<file path="config.mk">
export PLATFORM = asap7
export DESIGN_NAME = wb_stage_lsx_flat
export DESIGN_NICKNAME = d
export VERILOG_FILES = /design/src/rtl/wb_stage_lsx_pkg.sv /design/src/rtl/wb_stage_lsx_if.sv /design/src/rtl/wb_stage_lsx_load_align.sv /design/src/rtl/wb_stage_lsx.sv /design/src/flat_wrapper.sv
export SDC_FILE = /design/constraint.sdc
export NUM_CORES = 1
export LEC_CHECK = 0
export BUFFER_PORTS_ARGS = -buffer_cell BUFx2_ASAP7_75t_R
export CORE_ASPECT_RATIO = 0.8
export CORE_MARGIN = 1
export CORE_UTILIZATION = 34
export CORNER = BC
export CTS_CLUSTER_DIAMETER = 40
export DETAILED_ROUTE_END_ITERATION = 8
export GPL_ROUTABILITY_DRIVEN = 1
export GPL_TIMING_DRIVEN = 0
export MAX_ROUTING_LAYER = M5
export PLACE_DENSITY_LB_ADDON = 0.3
export SLEW_MARGIN = 25
export SYNTH_ARGS = -nofsm -noshare
export SYNTH_HDL_FRONTEND = slang
export SYNTH_SLANG_ARGS = --single-unit
</file>
<file path="constraint.sdc">
# times in ps, capacitances in fF
create_clock -name clk -period 320 [get_ports clk]
set_clock_uncertainty 15 [all_clocks]
set_input_delay 32 -clock clk [delete_from_list [all_inputs] [get_ports clk]]
set_output_delay 32 -clock clk [all_outputs]
set_load 2 [all_outputs]
</file>
<file path="src/rtl/wb_stage_lsx_pkg.sv">
// Shared constants and types for the write-back stage.
package wb_pkg;
  localparam logic [1:0] WB_SEL_ALU  = 2'b00;
  localparam logic [1:0] WB_SEL_LOAD = 2'b01;
  localparam logic [1:0] WB_SEL_PC4  = 2'b10;

  localparam logic [2:0] F3_LB  = 3'b000;
  localparam logic [2:0] F3_LH  = 3'b001;
  localparam logic [2:0] F3_LW  = 3'b010;
  localparam logic [2:0] F3_LD  = 3'b011;
  localparam logic [2:0] F3_LBU = 3'b100;
  localparam logic [2:0] F3_LHU = 3'b101;
  localparam logic [2:0] F3_LWU = 3'b110;

  typedef enum logic [1:0] {IDLE, WAIT_LOAD, DRAIN} wb_state_e;
endpackage

</file>
<file path="src/rtl/wb_stage_lsx_if.sv">
// MEM->WB handshake, data-memory response and register-file/forwarding bus.
interface wb_stage_lsx_if #(
  parameter int XLEN   = 32,
  parameter int REG_AW = 5,
  parameter int CNT_W  = 32
);
  logic              mem_valid;
  logic              mem_ready;
  logic [1:0]        mem_wb_sel;
  logic              mem_reg_write;
  logic [REG_AW-1:0] mem_rd_addr;
  logic [XLEN-1:0]   mem_alu_result;
  logic [XLEN-1:0]   mem_pc_plus4;
  logic [2:0]        mem_funct3;
  logic              dmem_rvalid;
  logic [XLEN-1:0]   dmem_rdata;
  logic              flush;
  logic              wb_valid;
  logic              wb_reg_write;
  logic [REG_AW-1:0] wb_rd_addr;
  logic [XLEN-1:0]   wb_rd_data;
  logic              wb_misalign;
  logic              wb_spurious;
  logic [CNT_W-1:0]  retire_cnt;

  modport master (
    output mem_valid, mem_wb_sel, mem_reg_write, mem_rd_addr, mem_alu_result,
           mem_pc_plus4, mem_funct3, dmem_rvalid, dmem_rdata, flush,
    input  mem_ready, wb_valid, wb_reg_write, wb_rd_addr, wb_rd_data,
           wb_misalign, wb_spurious, retire_cnt
  );

  modport slave (
    input  mem_valid, mem_wb_sel, mem_reg_write, mem_rd_addr, mem_alu_result,
           mem_pc_plus4, mem_funct3, dmem_rvalid, dmem_rdata, flush,
    output mem_ready, wb_valid, wb_reg_write, wb_rd_addr, wb_rd_data,
           wb_misalign, wb_spurious, retire_cnt
  );
endinterface

</file>
<file path="src/rtl/wb_stage_lsx_load_align.sv">
// Combinational load aligner: lane select, sign/zero extension, misalign check.
module load_align
  import wb_pkg::*;
#(
  parameter int  XLEN  = 32,
  localparam int LSB_W = $clog2(XLEN/8)
) (
  input  logic [XLEN-1:0]  rdata_i,
  input  logic [LSB_W-1:0] lsb_i,
  input  logic [2:0]       funct3_i,
  output logic [XLEN-1:0]  data_o,
  output logic             misalign_o
);
  logic [2:0]      f3;
  logic [2:0]      off;
  logic [XLEN-1:0] shifted;

  // Fold illegal encodings onto LW, shift the addressed lane down, then extend.
  always_comb begin
    f3 = funct3_i;
    if (f3 == 3'b111) f3 = F3_LW;
    if (XLEN == 32 && (f3 == F3_LD || f3 == F3_LWU)) f3 = F3_LW;
    off        = 3'(lsb_i);
    shifted    = rdata_i >> {lsb_i, 3'b000};
    data_o     = shifted;
    misalign_o = 1'b0;
    case (f3)
      F3_LB:  data_o = XLEN'($signed(shifted[7:0]));
      F3_LBU: data_o = XLEN'(shifted[7:0]);
      F3_LH:  begin data_o = XLEN'($signed(shifted[15:0])); misalign_o = off[0]; end
      F3_LHU: begin data_o = XLEN'(shifted[15:0]);          misalign_o = off[0]; end
      F3_LW:  begin data_o = XLEN'($signed(shifted[31:0])); misalign_o = |off[1:0]; end
      F3_LWU: begin data_o = XLEN'(shifted[31:0]);          misalign_o = |off[1:0]; end
      F3_LD:  begin data_o = shifted;                       misalign_o = |off; end
      default: ;
    endcase
  end
endmodule

</file>
<file path="src/rtl/wb_stage_lsx.sv">
// Write-back stage: MEM/WB register, load-wait FSM, result select, retire counter.
module wb_stage_lsx
  import wb_pkg::*;
#(
  parameter int XLEN   = 32,
  parameter int REG_AW = 5,
  parameter int CNT_W  = 32
) (
  input logic           clk,
  input logic           rst,
  wb_stage_lsx_if.slave bus
);
  localparam int LSB_W = $clog2(XLEN/8);

  wb_state_e         state_q, state_d;
  logic              wb_valid_q, wb_valid_d;
  logic              wb_we_q, wb_we_d;
  logic              wb_mis_q, wb_mis_d;
  logic [REG_AW-1:0] wb_rd_q, wb_rd_d;
  logic [XLEN-1:0]   wb_data_q, wb_data_d;
  logic              spur_q, spur_d;
  logic [CNT_W-1:0]  cnt_q, cnt_d;
  logic [REG_AW-1:0] ld_rd_q, ld_rd_d;
  logic [2:0]        ld_f3_q, ld_f3_d;
  logic [LSB_W-1:0]  ld_lsb_q, ld_lsb_d;
  logic              ld_we_q, ld_we_d;

  logic              accept, is_load;
  logic [LSB_W-1:0]  al_lsb;
  logic [2:0]        al_f3;
  logic [XLEN-1:0]   al_data;
  logic              al_mis;

  assign bus.mem_ready = (state_q == IDLE);
  assign accept        = bus.mem_valid && bus.mem_ready;
  assign is_load       = (bus.mem_wb_sel == WB_SEL_LOAD);

  // In IDLE the aligner sees the live instruction; while waiting, the latched one.
  assign al_lsb = (state_q == IDLE) ? bus.mem_alu_result[LSB_W-1:0] : ld_lsb_q;
  assign al_f3  = (state_q == IDLE) ? bus.mem_funct3 : ld_f3_q;

  load_align #(.XLEN(XLEN)) u_align (
    .rdata_i    (bus.dmem_rdata),
    .lsb_i      (al_lsb),
    .funct3_i   (al_f3),
    .data_o     (al_data),
    .misalign_o (al_mis)
  );

  // Next-state and next-output logic; write data/address hold unless retiring.
  always_comb begin
    state_d    = state_q;
    wb_valid_d = 1'b0;
    wb_we_d    = 1'b0;
    wb_mis_d   = 1'b0;
    wb_rd_d    = wb_rd_q;
    wb_data_d  = wb_data_q;
    spur_d     = spur_q;
    ld_rd_d    = ld_rd_q;
    ld_f3_d    = ld_f3_q;
    ld_lsb_d   = ld_lsb_q;
    ld_we_d    = ld_we_q;
    case (state_q)
      IDLE: begin
        if (accept) begin
          if (is_load && !bus.dmem_rvalid) begin
            ld_rd_d  = bus.mem_rd_addr;
            ld_f3_d  = bus.mem_funct3;
            ld_lsb_d = bus.mem_alu_result[LSB_W-1:0];
            ld_we_d  = bus.mem_reg_write;
            // A killed load still has a response in flight; swallow it.
            state_d  = bus.flush ? DRAIN : WAIT_LOAD;
          end else if (!bus.flush) begin
            wb_valid_d = 1'b1;
            wb_rd_d    = bus.mem_rd_addr;
            wb_mis_d   = is_load && al_mis;
            wb_we_d    = bus.mem_reg_write && (bus.mem_rd_addr != '0) && !wb_mis_d;
            case (bus.mem_wb_sel)
              WB_SEL_LOAD: wb_data_d = al_data;
              WB_SEL_PC4:  wb_data_d = bus.mem_pc_plus4;
              default:     wb_data_d = bus.mem_alu_result;
            endcase
          end
        end else if (bus.dmem_rvalid) begin
          spur_d = 1'b1;
        end
      end
      WAIT_LOAD: begin
        if (bus.dmem_rvalid) begin
          state_d = IDLE;
          if (!bus.flush) begin
            wb_valid_d = 1'b1;
            wb_rd_d    = ld_rd_q;
            wb_mis_d   = al_mis;
            wb_we_d    = ld_we_q && (ld_rd_q != '0) && !al_mis;
            wb_data_d  = al_data;
          end
        end else if (bus.flush) begin
          state_d = DRAIN;
        end
      end
      DRAIN:   if (bus.dmem_rvalid) state_d = IDLE;
      default: state_d = IDLE;
    endcase
    cnt_d = cnt_q + CNT_W'(wb_valid_d);
  end

  // State, outputs and load latches.
  always_ff @(posedge clk) begin
    if (rst) begin
      state_q    <= IDLE;
      wb_valid_q <= 1'b0;
      wb_we_q    <= 1'b0;
      wb_mis_q   <= 1'b0;
      wb_rd_q    <= '0;
      wb_data_q  <= '0;
      spur_q     <= 1'b0;
      cnt_q      <= '0;
      ld_rd_q    <= '0;
      ld_f3_q    <= '0;
      ld_lsb_q   <= '0;
      ld_we_q    <= 1'b0;
    end else begin
      state_q    <= state_d;
      wb_valid_q <= wb_valid_d;
      wb_we_q    <= wb_we_d;
      wb_mis_q   <= wb_mis_d;
      wb_rd_q    <= wb_rd_d;
      wb_data_q  <= wb_data_d;
      spur_q     <= spur_d;
      cnt_q      <= cnt_d;
      ld_rd_q    <= ld_rd_d;
      ld_f3_q    <= ld_f3_d;
      ld_lsb_q   <= ld_lsb_d;
      ld_we_q    <= ld_we_d;
    end
  end

  assign bus.wb_valid     = wb_valid_q;
  assign bus.wb_reg_write = wb_we_q;
  assign bus.wb_misalign  = wb_mis_q;
  assign bus.wb_rd_addr   = wb_rd_q;
  assign bus.wb_rd_data   = wb_data_q;
  assign bus.wb_spurious  = spur_q;
  assign bus.retire_cnt   = cnt_q;
endmodule

</file>
<file path="src/flat_wrapper.sv">
// flat-port wrapper written by rule: the top's interface ports become plain ports
module wb_stage_lsx_flat import wb_pkg::*;
#(
  parameter int XLEN   = 32,
  parameter int REG_AW = 5,
  parameter int CNT_W  = 32
)
  (clk, rst, bus_mem_valid, bus_mem_wb_sel, bus_mem_reg_write, bus_mem_rd_addr, bus_mem_alu_result, bus_mem_pc_plus4, bus_mem_funct3, bus_dmem_rvalid, bus_dmem_rdata, bus_flush, bus_mem_ready, bus_wb_valid, bus_wb_reg_write, bus_wb_rd_addr, bus_wb_rd_data, bus_wb_misalign, bus_wb_spurious, bus_retire_cnt);
  wb_stage_lsx_if #(.XLEN(XLEN), .REG_AW(REG_AW), .CNT_W(CNT_W)) bus_i ();
  input logic clk;
  input logic rst;
  input wire logic [$bits(bus_i.mem_valid)-1:0] bus_mem_valid;
  input wire logic [$bits(bus_i.mem_wb_sel)-1:0] bus_mem_wb_sel;
  input wire logic [$bits(bus_i.mem_reg_write)-1:0] bus_mem_reg_write;
  input wire logic [$bits(bus_i.mem_rd_addr)-1:0] bus_mem_rd_addr;
  input wire logic [$bits(bus_i.mem_alu_result)-1:0] bus_mem_alu_result;
  input wire logic [$bits(bus_i.mem_pc_plus4)-1:0] bus_mem_pc_plus4;
  input wire logic [$bits(bus_i.mem_funct3)-1:0] bus_mem_funct3;
  input wire logic [$bits(bus_i.dmem_rvalid)-1:0] bus_dmem_rvalid;
  input wire logic [$bits(bus_i.dmem_rdata)-1:0] bus_dmem_rdata;
  input wire logic [$bits(bus_i.flush)-1:0] bus_flush;
  output wire logic [$bits(bus_i.mem_ready)-1:0] bus_mem_ready;
  output wire logic [$bits(bus_i.wb_valid)-1:0] bus_wb_valid;
  output wire logic [$bits(bus_i.wb_reg_write)-1:0] bus_wb_reg_write;
  output wire logic [$bits(bus_i.wb_rd_addr)-1:0] bus_wb_rd_addr;
  output wire logic [$bits(bus_i.wb_rd_data)-1:0] bus_wb_rd_data;
  output wire logic [$bits(bus_i.wb_misalign)-1:0] bus_wb_misalign;
  output wire logic [$bits(bus_i.wb_spurious)-1:0] bus_wb_spurious;
  output wire logic [$bits(bus_i.retire_cnt)-1:0] bus_retire_cnt;
  assign bus_i.mem_valid = bus_mem_valid;
  assign bus_i.mem_wb_sel = bus_mem_wb_sel;
  assign bus_i.mem_reg_write = bus_mem_reg_write;
  assign bus_i.mem_rd_addr = bus_mem_rd_addr;
  assign bus_i.mem_alu_result = bus_mem_alu_result;
  assign bus_i.mem_pc_plus4 = bus_mem_pc_plus4;
  assign bus_i.mem_funct3 = bus_mem_funct3;
  assign bus_i.dmem_rvalid = bus_dmem_rvalid;
  assign bus_i.dmem_rdata = bus_dmem_rdata;
  assign bus_i.flush = bus_flush;
  assign bus_mem_ready = bus_i.mem_ready;
  assign bus_wb_valid = bus_i.wb_valid;
  assign bus_wb_reg_write = bus_i.wb_reg_write;
  assign bus_wb_rd_addr = bus_i.wb_rd_addr;
  assign bus_wb_rd_data = bus_i.wb_rd_data;
  assign bus_wb_misalign = bus_i.wb_misalign;
  assign bus_wb_spurious = bus_i.wb_spurious;
  assign bus_retire_cnt = bus_i.retire_cnt;
  wb_stage_lsx #(.XLEN(XLEN), .REG_AW(REG_AW), .CNT_W(CNT_W)) u_core (.clk(clk), .rst(rst), .bus(bus_i));
endmodule
</file>
==> key figures <==
Setup path
  • Crit path launch type: flip-flop
  • Slowest cell on crit path: DFFHQNx1
  • CP max FO: 10
  • Critical path, cell by cell: BUFx6f -> NAND2x2 -> NAND2x1 -> AOI211x1 -> AOI221x1 -> AO21x2 -> BUFx3 -> OA21x2
  • Top Family by Delay on Critical Path: compound AO/OA/AOI/OAI gates
  • WP buf/inv: 2
  • CP Class: flip-flop to flip-flop
  • Worst r2r src: u_core.state_q[0]$_SDFFE_PP0P_
  • Req. time, crit path: approximately 350 ps
  • R2R Setup Slk: between 40 and 50 ps
  • Worst Reg-to-Reg Cells: 8
  • Setup crit end kind: flip-flop
  • FF-to-FF End: u_core.bus.wb_rd_data[24]$_SDFFE_PP0P_
  • Crit-path max cell delay: 41 ps
  • Critical Path AT: 307 ps

STA
  • Final Hold Violating Endpoints: 0
  • Minimum hold slack: ~1.7 ps
  • Crit share post-route: 87.0%
  • Slew @ Worst Pin: 70.3 ps
  • Setup violators final: 0
  • Min cycle time layout: 278 ps
  • Fmax: 3590 MHz
  • Slew Limit Headroom: 78.0%
  • RSZ-0062 raised after global routing: false
  • Aggregate negative setup slack: 0 ps
  • Final max-slew violation count: 0

CTS
  • H-tree lvl count: 3
  • Post-CTS sizing: 0
  • Clock buffer depth: 2
  • Later-pin clock latency in the skew report: approximately 51 ps
  • CTS buffer count: 9
  • Post-CTS Setup Bufs: 0
  • Clock sinks: 86
  • CTS clock-pin slew for the worst setup and hold paths: between 20 and 25 ps
  • Clock root cell: BUFx4
  • CTS tree: done

Routing
  • Wire per inst: 2.43 µm
  • DRT Pass-1 Iters: 4
  • M4 wire length: 262 µm
  • DRC: 0
  • Initial DRC Count: 229
  • Final ANT Viol Nets: 0
  • Vias: around 7.6k
  • Vias/cell: 7.29
  • WL M2: 1090 µm
  • WL M3: 1060 µm
  • Routed WL: 2530 µm

GRT
  • Vias in the first global route: 7031
  • First-pass GRT wire length: 3700 µm
  • GR Util All Layers: 12.6%
  • Largest net degree at the start of global routing: 16
  • Grt total ovfl: 0

Placed design
  • Buffers on Ports: between 150 and 200
  • HPWL Detailed: 2030 µm
  • Area post-placement: 99.1 µm²
  • GPL Wtd Cong: 0.671

Floorplanning
  • Initial Util: 34.5%
  • Area of the core: 239 µm²
  • Die H: 15.9 µm
  • DIE AREA: 310 µm²
  • Die Wd: 19.4 µm
  • I/O Pins: 186
  • Cell Rows: 51

Synth
  • Mapped Area: 82.7 µm²
  • Async set-reset flop share out of synthesis: 0%
  • Mean Syn Cell Area: 0.117 µm²
  • Post-synthesis sequential area ratio: 30.3%
  • Synth unique cells: 36
  • Post-Synthesis Cells: 706
  • Synth Net Count: 818
  • Flop and latch count out of synthesis: 86
  • Most common flop cell mapped by yosys: DFFHQNx1
  • Yosys warns: 1

Power
  • Logic pwr share: a little over a quarter
  • Switching pwr: around 290 µW
  • Int Pwr: between 600 and 700 µW
  • Design Power: between 900 and 1000 µW
  • Sw Ratio: a little under a third
  • Leakage power: 0.0650 µW
  • Clock power share: 27.9%
  • Max VDD drop: 0.00271 V
  • P per Cell Area: between 9000 and 10000 mW/mm²
  • Flop pwr share: 44.7%

Layout
  • Area grow syn2layout: 24.9%
  • Final instance area: a little over 100 µm²
  • Diodes inserted: 0
  • Share of cells above drive strength 1: approximately 49%
  • Final design utilization: 43.1%
  • # nets final: 1047

Hold path
  • Hold_sp: bus_mem_alu_result[0]
  • Worst hold path class: input pin to flip-flop
  • End of the worst hold path: u_core.ld_lsb_q[0]$_SDFFE_PP0P_
  • Hold Path Stages: 3

Run status
  • Status: finished, final reports clean

Flow run
  • Max-Cap Viols: 0
## worst max-delay path by stage
stage                              startpoint                                endpoint  slack (ps)  depth (start not counted)
3_3_place_gp   u_core.state_q[0]$_SDFFE_PP0P_  u_core.bus.wb_rd_data[24]$_SDFFE_PP0P_          44                          8
2_1_floorplan  u_core.state_q[0]$_SDFFE_PP0P_    u_core.bus.retire_cnt[20]$_SDFF_PP0_          69                         10
5_1_grt        u_core.state_q[0]$_SDFFE_PP0P_  u_core.bus.wb_rd_data[24]$_SDFFE_PP0P_          35                          8
6_report       u_core.state_q[0]$_SDFFE_PP0P_  u_core.bus.wb_rd_data[24]$_SDFFE_PP0P_          42                          8
4_1_cts        u_core.state_q[0]$_SDFFE_PP0P_  u_core.bus.wb_rd_data[24]$_SDFFE_PP0P_          47                          8
3_5_place_dp   u_core.state_q[0]$_SDFFE_PP0P_  u_core.bus.wb_rd_data[24]$_SDFFE_PP0P_          45                          8
## routing by layer
metal  global-route usage, %  part of all wire [%]
M6                         -                     0
M4                      3.30                    10
M3                      17.6                    42
M7                         -                     0
M5                      2.59                   4.8
M2                      23.8                    43
## Yosys cell counts, drive strengths merged, types with 2 or more instances
cell type	n	area, µm²
AOI21	9	1.05
AND4	5	0.510
OR3	26	2.27
XNOR2	6	0.962
AND5	5	0.758
DFFHQN	86	25.1
OR5	10	1.17
AND3	48	4.21
OR2	10	0.875
AND2	24	2.16
OA211	25	2.92
INV	93	4.11
NOR2	19	1.66
BUF	52	4.16
OR4	18	1.84
NAND2	33	2.95
OAI21	9	1.05
AO22	34	4.46
AO221	23	3.35
OA21	98	10.0
AO31	2	0.467
AO21	65	5.70
## cell families after synthesis
group	Yosys count	share of synthesized area, %
compound gates	269	35.9
buf+inv	145	10.0
flops	86	30.3
simple gates	200	22.6
xor+xnor	6	1.16
## layout make-up
type,instances,area (µm²)
multi-input combinational,475,49.4
fill,1367,136
sequential,86,25.1
buffer,52,4.16
timing repair buffer,218,15.9
tap,102,2.97
clock buffer,11,1.27
inverter,93,4.11
clock inverter,5,0.481
## power by group through the flow
stage	clock (µW)	sequential [µW]	combinational, µW
finish	270	432	265
global route	285	433	276
CTS	274	432	265
detailed placement	0	448	255
global placement	0	448	255
floorplan	0	447	177
## worst reg2reg max path, stage by stage, from the launching register on
cell	delay, ps
DFFHQNx1	41
BUFx6f	17
NAND2x2	16
NAND2x1	35
AOI211x1	32
AOI221x1	38
AO21x2	31
BUFx3	25
OA21x2	22
## state kept, by name, summed over array words and instances, names as in the netlist
| name | count |
|---|---|
| u_core.bus.wb_rd_addr | 5 |
| u_core.ld_f3_q | 3 |
| u_core.bus.wb_reg_write | 1 |
| u_core.bus.wb_spurious | 1 |
| u_core.bus.wb_valid | 1 |
| u_core.ld_we_q | 1 |
| u_core.bus.retire_cnt | 32 |
| u_core.state_q | 2 |
| u_core.bus.wb_misalign | 1 |
| u_core.ld_rd_q | 5 |
| u_core.ld_lsb_q | 2 |
| u_core.bus.wb_rd_data | 32 |
## metrics by stage
step | setup WS (ps) | std cells
floorplan | 69.4 | 706
global placement | 44.0 | 992
detailed placement | 44.6 | 992
CTS | 47.1 | 1042
global route | 35.1 | 1042
finish | 41.6 | 1042
## repair_timing
action,in CTS,in global routing
hold buffers,34,0
endpoints found under the setup margin,0,0
hold endpoints to repair,27,0
## placed cells by master, fill, tap and decap left out, types with 25 or more instances in the layout
cell | netlist | routed
AND3x1 | 47 | 47
INVx1 | 92 | 92
OR3x1 | 26 | 26
NAND2x1 | 32 | 32
BUFx2 | 43 | 261
DFFHQNx1 | 86 | 86
AO22x1 | 34 | 34
AO21x1 | 64 | 64
OA21x2 | 98 | 98
OA211x2 | 25 | 25
(Power assumes the default switching activity.)
